File: config.mk
export PLATFORM = asap7
export DESIGN_NAME = fetch_queue
export DESIGN_NICKNAME = d
export VERILOG_FILES = /design/src/rtl/fetch_queue.sv
export SDC_FILE = /design/constraint.sdc
export NUM_CORES = 1
export LEC_CHECK = 0
export BUFFER_PORTS_ARGS = -buffer_cell BUFx2_ASAP7_75t_R
export CORE_ASPECT_RATIO = 1.1
export CORE_UTILIZATION = 35
export CORNER = WC
export CTS_CLUSTER_DIAMETER = 25
export DETAILED_ROUTE_END_ITERATION = 16
export GPL_TIMING_DRIVEN = 0
export SETUP_SLACK_MARGIN = 40.0
export SYNTH_ARGS = -nofsm -noshare
export SYNTH_HDL_FRONTEND = slang
export SYNTH_SLANG_ARGS = --single-unit
File: constraint.sdc
# times in ps, capacitances in fF
create_clock -name clk -period 500 [get_ports clk]
set_input_delay 25 -clock clk [delete_from_list [all_inputs] [get_ports clk]]
set_output_delay 25 -clock clk [all_outputs]
set_load 1 [all_outputs]
File: src/rtl/fetch_queue.sv
// Fetch-to-decode decoupling FIFO. It holds instructions and their PCs, and it
// supports branch flushes that can optionally keep the head as a delay slot.
module fetch_queue #(
    parameter int DEPTH  = 4,
    parameter int DATA_W = 32,
    parameter int ADDR_W = 32
) (
    input  logic                     clk,
    input  logic                     rst,
    input  logic                     in_valid,
    input  logic [DATA_W-1:0]        in_instr,
    input  logic [ADDR_W-1:0]        in_pc,
    output logic                     in_ready,
    output logic                     out_valid,
    output logic [DATA_W-1:0]        out_instr,
    output logic [ADDR_W-1:0]        out_pc,
    input  logic                     out_ready,
    input  logic                     flush,
    input  logic                     flush_keep_head,
    output logic [$clog2(DEPTH):0]   count
);

    localparam int PTR_W = $clog2(DEPTH);
    localparam int CNT_W = PTR_W + 1;

    logic [DATA_W-1:0] instrMem_q [DEPTH];
    logic [ADDR_W-1:0] pcMem_q    [DEPTH];

    logic [PTR_W-1:0]  wrPtr_q, wrPtr_d;
    logic [PTR_W-1:0]  rdPtr_q, rdPtr_d;
    logic [CNT_W-1:0]  count_q, count_d;

    logic full, empty, push, pop, wrEn;

    assign full  = (count_q == CNT_W'(DEPTH));
    assign empty = (count_q == '0);
    assign push  = in_valid & ~full;
    assign pop   = ~empty & out_ready;

    assign in_ready  = ~full;
    assign out_valid = ~empty;
    assign count     = count_q;
    assign out_instr = empty ? '0 : instrMem_q[rdPtr_q];
    assign out_pc    = empty ? '0 : pcMem_q[rdPtr_q];

    // A flush takes priority over push and pop. The only push that survives a
    // flush is the delay-slot push into an empty queue under flush_keep_head.
    always_comb begin
        wrPtr_d = wrPtr_q;
        rdPtr_d = rdPtr_q;
        count_d = count_q;
        wrEn    = 1'b0;
        if (flush) begin
            if (!flush_keep_head) begin
                wrPtr_d = rdPtr_q;
                count_d = '0;
            end else if (empty) begin
                if (push) begin
                    wrEn    = 1'b1;
                    wrPtr_d = wrPtr_q + PTR_W'(1);
                    count_d = CNT_W'(1);
                end
            end else if (pop) begin
                rdPtr_d = rdPtr_q + PTR_W'(1);
                wrPtr_d = rdPtr_q + PTR_W'(1);
                count_d = '0;
            end else begin
                wrPtr_d = rdPtr_q + PTR_W'(1);
                count_d = CNT_W'(1);
            end
        end else begin
            if (push) begin
                wrEn    = 1'b1;
                wrPtr_d = wrPtr_q + PTR_W'(1);
            end
            if (pop) begin
                rdPtr_d = rdPtr_q + PTR_W'(1);
            end
            if (push && !pop) begin
                count_d = count_q + CNT_W'(1);
            end else if (pop && !push) begin
                count_d = count_q - CNT_W'(1);
            end
        end
    end

    always_ff @(posedge clk) begin
        if (!rst) begin
            wrPtr_q <= '0;
            rdPtr_q <= '0;
            count_q <= '0;
        end else begin
            wrPtr_q <= wrPtr_d;
            rdPtr_q <= rdPtr_d;
            count_q <= count_d;
        end
    end

    // Storage is deliberately left unreset. The empty mask on the outputs hides stale data.
    always_ff @(posedge clk) begin
        if (rst && wrEn) begin
            instrMem_q[wrPtr_q] <= in_instr;
            pcMem_q[wrPtr_q]    <= in_pc;
        end
    end

endmodule

### Word level (Yosys, flattened, before mapping)

Memories as Yosys holds them, arrays and structs flattened. A register that Yosys moved wholly into a read port is not among the register bits.
Cells that the tools add are included.
Widths: inputs -> output; s select.

* add/subtract/negate cells: 4
* equality and inequality tests: 4
* mux-type cells: 27
* bitwise operators: 4
* reductions and logical operators: 9

Operator list (number)
* $mux 32: 2
* $mux 2: 12
* $mux 3: 6
* $mux 1: 7
* $add 2x1->2 const B: 2
* $ne 4x3->1 const B: 1
* $reduce_and 2->1: 2
* $add 3x1->3 const B: 1
* $eq 3x3->1 const B: 1
* $logic_and 1x1->1: 3
* $logic_not 3->1: 1
* $reduce_bool 3->1: 1
* $sub 3x1->3 const B: 1
* $and 1x1->1: 2
* $logic_not 1->1: 2
* $ne 2x1->1 const B: 1
* $ne 2x2->1 const B: 1
* $not 1->1: 2

* register bits: 7
* RAM bits: 256
* input bits: 70
* output and inout bits: 69
* logic and storage cells: 53
* memories: 2

Memory list
* instrMem_q: depth 4, bits a word 32, rd ports 1, clocked after Yosys merged registers in 1, write ports 1, RTL line 26 `logic [DATA_W-1:0] instrMem_q [DEPTH];`
* pcMem_q: depth 4, bits a word 32, rd ports 1, clocked after Yosys merged registers in 1, write ports 1, RTL line 27 `logic [ADDR_W-1:0] pcMem_q [DEPTH];`

### Longest topological paths before layout

Gate-level depths: netlist of the first run.

* word-level depth: 10
* gate-level depth with buffers: 9
* gate-level depth less buffers: 8

### Least setup slack after synthesis of the first run

Ideal clock, no wire load.

* path type: reg-to-reg
* start point: reg count_q[0], in the netlist count[0]
* end point: reg count_q[2], in the netlist count[2]
* setup time: 29.9 ps
* arrival: 470.6 ps
* slack: -0.5 ps
* stages on the path, launching flop included: 10
* path buffers: 1
* period minus slack after synthesis: 500.5 ps
* cell sequence: DFFHQNx1 > NAND2x1 > OA21x2 > BUFx4f > OAI21x1 > FAx1 > NAND2x1 > OA211x2 > OR3x1 > AOI221x1

* longest elaborated chain between the ends: 7
* elaborated cells between the ends (all ways): 20

RTL lines
* from (decl): RTL line 31 `logic [CNT_W-1:0] count_q, count_d;`
* from (signal assigned): RTL line 95 `count_q <= count_d;`
* $eq 3x3->1 or $logic_not 3->1 (tied branches): RTL line 35, 36
* $not 1->1, on equally long branches: RTL line 37, 38
* $and 1x1->1, on equally long branches: RTL line 37, 38
* $logic_not 1->1, on equally long branches: RTL line 81, 79
* $logic_and 1x1->1, on equally long branches: RTL line 81, 79
* $reduce_bool 3->1 (no source line) or $mux 3 (tied branches)
* $reduce_and 2->1 (no source line) or $mux 3 (tied branches)

Parallel ways exist; a longest one is shown, timed or not. The select of a mux whose other input is x is not followed.
A chain may end at the register's enable or synchronous reset.

==> impl_results.md, run 1 <==
- Status: finished clean
- Fraction of layout cells with a size suffix above 1: 0.511
- I/O pin count: 139
- Worst-skew pair later-pin latency: 122 ps
- Clk pin slew, worst setup/hold paths: 23 ps
- Placed insts: 1712
- RePlAce Congestion: 0.555
- DP Wirelength: 2930 um
- Die span in y: 26.1 um
- Register area share after synthesis: 0.419
- ANT nets after route: 0
- Pleak: 3160 nW
- Least-Margin Pin Slew: 88.3 ps
- CTS H-Tree Depth: 1
- Most frequent cell after synthesis: DFFHQNx1
- 1st-pass router iterations: 4
- Area delta synth->final: 24.3%
- Syn_area_per_cell: 0.132 um2
- Crit Path Class: reg -> out
- Slew Limit Fails: 0
- Netlist cell types: 30
- Mapped cell area: 185 um2
- Total Routing Usage GR: 0.0858
- Core area: 518 um2
- Ys Warns: 1
- CTS root buf: BUFx8
- Max-slew headroom at the worst pin: 0.724
- Final wirelength: 4490 um
- # DRC: 0
- Area contributors post-synth: DFFHQNx1 42%, NOR2x1 12%, AO21x2 11%
- Data arrival, critical path: 456 ps
- Routed vias/inst: 6.72
- Synth top cells by count: 265 x DFFHQNx1, 263 x NOR2x1, 192 x AO21x2
- FP Rows: 88
- Non-filler cells in the finished layout: 1974
- Psw: 618 uW
- Syn Inst Count: 1400
- DIE AREA: 623 um2
- Final period util: 0.961
- Switching share of power: 0.270
- Area leader, netlist: DFFHQNx1
- Num Clock Sinks: 265
- Combinational power share: 0.360
- Tmin final: 481 ps
- Final Hold Viols: 0
- Via Count: 13300
- Crit-path max FO: 10
- Setup tns final: 0 ps
- Internal power: 1.67 mW
- Routed wire per std cell: 2.27 um
- Required @ worst endpoint: 475 ps
- Cell Pwr Density: 9980 mW/mm2
- Number of global-route vias before repair: 12500
- M4 Wirelength: 299 um
- Unrepaired setup endpoints after global routing: yes
- Flops & latches, synth: 265
- Maximum root-to-sink buffer count: 3
- Async set-reset flop share out of synthesis: 0
- Antenna Diode Count: 0
- Most common flop cell mapped by yosys: DFFHQNx1
- Clock Skew: 10.9 ps
- Initial core utilization: 0.356
- Worst hold path type: in -> reg
- Routed wl M3: 2220 um
- Worst hold slack: 3.84 ps
- CP endpoint kind: output port
- Setup-violating endpoint count in the final report: 0
- Flop pwr share: 0.453
- Clock power share: 0.188
- Pin count of the biggest net entering global routing: 23
- Uppermost routed layer: M5
- 1st-iter DRT viols: 174
- FMAX: 2080 MHz
- Max-Cap Viols: 0
- Number of buffers inserted by port buffering: 136
- CTS tree: built
- Total congestion overflow: 0
- Fin nets: 1860
- First-pass GRT wire length: 6740 um
- Inserted Clock Buffers: 17
- Peak VDD IR: 0.00512 V
- Mapped Nets: 1471
- Wl on M2: 1870 um
- Area share of the largest cell type after synthesis: 0.419
- Die extent in x: 23.9 um
- Critical Path Start Type: register
-- worst max-delay path: stages, from the launching register on --
cell	delay, ps
DFFHQNx1	80
BUFx6f	39
BUFx12f	36
BUFx12f	32
NAND2x1	13
OA211x2	52
OA21x2	42
BUFx2	33
-- stage by stage --
stage | instance area [um2] | util | setup slack, ps | total power, mW
after floorplan | 185 | - | 9.95 | 1.69
after global placement | 200 | 0.385 | -23.6 | 1.81
after detailed placement | 200 | 0.385 | -26.7 | 1.82
after CTS | 228 | 0.440 | 14.2 | 2.30
after global routing | 229 | 0.443 | 4.01 | 2.37
final | 229 | 0.443 | 19.5 | 2.29
-- logic make-up (layout without fill, tap and decap cells) --
kind of cell,after synthesis,count (layout),synth area share
DFF,265,265,0.419
buffers and inverters,250,648,0.111
and+or+nand+nor,412,412,0.201
adders and majority gates,1,1,0.00111
xor gates and xnor gates,4,4,0.00348
AOI/OAI and AO/OA,468,468,0.265
-- layer usage --
metal / GRT usage / vias up
M7: 0 / -
M6: 0 / 0
M5: 0.0136 / 0
M4: 0.0151 / 87
M3: 0.181 / 573
M2: 0.204 / 7246
M1: - / 5360
-- power groups by stage --
stage | Clock (mW) | Combinational, mW | Sequential, mW
after floorplan | 0 | 0.651 | 1.04
after global placement | 0 | 0.760 | 1.05
after detailed placement | 0 | 0.765 | 1.05
after CTS | 0.435 | 0.824 | 1.04
after global routing | 0.449 | 0.870 | 1.05
final | 0.430 | 0.823 | 1.04
-- flip-flops by register name (all words and copies together), names as in the netlist, named ones only --
| name | cells |
|---|---|
| instrMem_q | 128 |
| pcMem_q | 128 |
| count | 3 |
| rdPtr_q | 2 |
| wrPtr_q | 2 |
-- final cells by class --
| cell class | instances | area [um2] |
|---|---|---|
| Fill cell | 2628 | 289 |
| Clock inverter | 3 | 0.219 |
| Inverter | 140 | 6.17 |
| Clock buffer | 25 | 7.49 |
| Buffer | 110 | 18.2 |
| Tap cell | 176 | 5.13 |
| Sequential cell | 265 | 77.3 |
| Timing Repair Buffer | 370 | 27.9 |
| Multi-Input combinational cell | 885 | 87.0 |
-- worst paths after layout --
| kind | end | depth (start not counted) | slack, ps | start |
|---|---|---|---|---|
| worst max register to register | instrMem_q[0][28] | 8 | 29 | count[1] |
| worst min-delay path | pcMem_q[2][28] | 4 | 4 | in_pc[28] |
| worst max-delay path | out_instr[29] | 7 | 19 | register |
| worst min register to register | instrMem_q[2][3] | 2 | 106 | instrMem_q[2][3] |
-- cell usage in the layout, fill, tap and decap left out, types with 2 or more instances in the layout --
cell type / n
BUFx24: 4
OA21x2: 68
AO21x1: 69
NAND2x1: 130
BUFx12f: 45
BUFx5: 3
BUFx3: 32
NOR2x1: 263
NAND2x2: 3
BUFx2: 367
BUFx10: 3
INVx3: 4
DFFHQNx1: 265
BUFx6f: 20
AOI21x1: 3
OR3x1: 2
INVx1: 138
BUFx16f: 14
OA211x2: 131
BUFx4f: 12
BUFx8: 3
AND2x2: 4
AO21x2: 192
AND5x2: 4
BUFx4: 2
XNOR2x2: 3
AND3x1: 3
-- timing repair --
| item | CTS | global route |
|---|---|---|
| endpoints found under the hold margin | 265 | 25 |
| cloned | 5 | 2 |
| setup endpoints to repair | 307 | 81 |
| pin swaps | 9 | 9 |
| setup buffers | 8 | 3 |
| hold buffers | 209 | 7 |
| gates resized for setup | 132 | 5 |
(Power assumes the default switching activity.)
==> inputs of run 2 (changes only) <==
- CORE_UTILIZATION: 35 -> 45
- PLACE_DENSITY: not set -> 0.72
==> impl_results.md, run 2 (same netlist as run 1, synthesis figures left out) <==
- CTS tree: built
- Status: finished clean
- Crit-path max FO: 9 (-1)
- Total Routing Usage GR: 0.104 (+0.0182)
- Critical Path Start Type: register
- I/O pin count: 139 (unchanged)
- FP Rows: 78 (-11%)
- Data arrival, critical path: 465 ps (+10 ps)
- Initial core utilization: 0.454 (+0.0985)
- Placed insts: 1692 (-1.2%)
- Placement Setup Slack: -23.8 ps (+2.84 ps)
- Max-slew headroom at the worst pin: 0.731 (+0.00679)
- Clk pin slew, worst setup/hold paths: 22 ps (about the same)
- # DRC: 0 (unchanged)
- Final wirelength: 4340 um (-3.3%)
- RePlAce Congestion: 0.561 (+1.2%)
- Pleak: 3360 nW (+6.3%)
- Max-Cap Viols: 0 (unchanged)
- Clock Skew: 8.70 ps (-2.18 ps)
- Die span in y: 23.2 um (-11%)
- Fraction of layout cells with a size suffix above 1: 0.534 (+0.0231)
- Core area: 406 um2 (-22%)
- Fin nets: 1920 (+3.2%)
- Die extent in x: 21.3 um (-11%)
- Final period util: 0.980 (+0.0191)
- Slew Limit Fails: 0 (unchanged)
- Required @ worst endpoint: 475 ps (about the same)
- Maximum root-to-sink buffer count: 3 (unchanged)
- Worst hold path type: in -> reg
- DP Wirelength: 2760 um (-5.9%)
- Least-Margin Pin Slew: 86.1 ps (-2.17 ps)
- Number of global-route vias before repair: 13100 (+4.4%)
- DIE AREA: 495 um2 (-21%)
- CP endpoint kind: output port
- Final Hold Viols: 0 (unchanged)
- Non-filler cells in the finished layout: 2026 (+2.6%)
- Total congestion overflow: 0 (unchanged)
- Routed vias/inst: 6.76 (+0.56%)
- Cell Pwr Density: 9830 mW/mm2 (-1.5%)
- Setup tns final: 0 ps (unchanged)
- Number of buffers inserted by port buffering: 136 (unchanged)
- CTS root buf: BUFx4
- 1st-pass router iterations: 4 (unchanged)
- Via Count: 13700 (+3.2%)
- Delay of the slowest critical-path stage: 82 ps (+3 ps)
- Area delta synth->final: 28.2%
- CTS H-Tree Depth: 2 (+1)
- FMAX: 2040 MHz (-1.9%)
- Most frequent cells in the layout: 354 x BUFx2, 265 x DFFHQNx1, 253 x NOR2x1
- Unrepaired setup endpoints after global routing: yes
- Final worst slack: 9.92 ps (-9.53 ps)
- Num Clock Sinks: 265 (unchanged)
- Pin count of the biggest net entering global routing: 12 (-48%)
- Antenna Diode Count: 0 (unchanged)
- Inserted Clock Buffers: 35 (+18)
- Commonest non-fill, non-tap cell in the layout: BUFx2
- ANT nets after route: 0 (unchanged)
- Setup-violating endpoint count in the final report: 0 (unchanged)
- Slowest stage cell, crit path: DFFHQNx1
- Internal reg-to-reg setup slack: 30 ps (about the same)
- Tmin final: 490 ps (+9.53 ps)
- Critical path cell sequence: BUFx3 > BUFx12f > BUFx12f > OA211x2 > OA21x2 > BUFx3
- DP Area: 199 um2 (-0.29%)
- Worst-skew pair later-pin latency: 135 ps (+13 ps)
- Peak VDD IR: 0.00320 V (-38%)
- Routed wire per std cell: 2.14 um (-5.8%)
- Final instance area: 237 um2 (+3.2%)
- 1st-iter DRT viols: 278 (+60%)
- First-pass GRT wire length: 6630 um (-1.6%)
- Crit Path Class: reg -> out
## run 2: changes by cell type in the layout (fill, tap and decap cells not counted), moves of 3 or more
cell / change
BUFx2: -13
NOR2x1: -10
BUFx12f: +10
BUFx16f: -14
BUFx3: +40
NOR2x2: +10
BUFx8: +29
BUFx4: +3
BUFx4f: +11
INVx3: -3
BUFx6f: +16
BUFx24: -4
BUFx5: -3
## run 2: critical path, delay by kind of cell (launching register included)
family                 cells  cell delay [ps]
buffers and inverters      4              141
AO/OA/AOI/OAI              2               94
flip-flops                 1               82
## run 2: worst paths after layout
path / startpoint / endpoint / cells after the start
worst min-delay path: in_instr[17] / instrMem_q[0][17] / 5
worst min register to register: pcMem_q[3][5] / pcMem_q[3][5] / 2
worst max-delay path: register / out_pc[19] / 6
worst max register to register: count[0] / instrMem_q[0][0] / 10
## run 2: power by group
| part | total, mW | internal (mW) | switching, mW |
|---|---|---|---|
| combinational | 0.873 | 0.575 | 0.296 |
| clock | 0.413 | 0.239 | 0.173 |
| sequential | 1.04 | 0.880 | 0.158 |
## run 2: stage by stage
step,power [mW],hold slack (ps),util
floorplan,1.69,37.7,-
global placement,1.81,70.2,0.490
detailed placement,1.82,70.5,0.490
CTS,2.30,0.442,0.571
global route,2.40,0.0740,0.583
finish,2.33,7.70,0.583
## run 2: timing repair
| action | in CTS | in global routing |
|---|---|---|
| pin swaps | 3 | 12 |
| endpoints found under the setup margin | 307 | 84 |
| hold buffers | 234 | 5 |
| setup buffers | 14 | 13 |
| gates resized for setup | 151 | 98 |
| hold endpoints to repair | 265 | 7 |
| gates cloned | 6 | 4 |
## run 2: area by class of cell
type	count	area (um2)
fillers	2106	169
multi-input cells	885	87.5
clock buffers	58	8.38
repair buffers	412	32.5
plain buffers	110	20.3
flip-flops and latches	265	77.3
well taps	156	4.55
inverters	140	6.17
## run 2: per-layer routing
metal	up-vias	global-route usage	wire [um]
M1	5492	-	-
M2	7491	0.230	1690
M3	590	0.230	2220
M4	119	0.0221	322
M5	0	0.0200	108
M6	0	0	0
M7	-	0	0
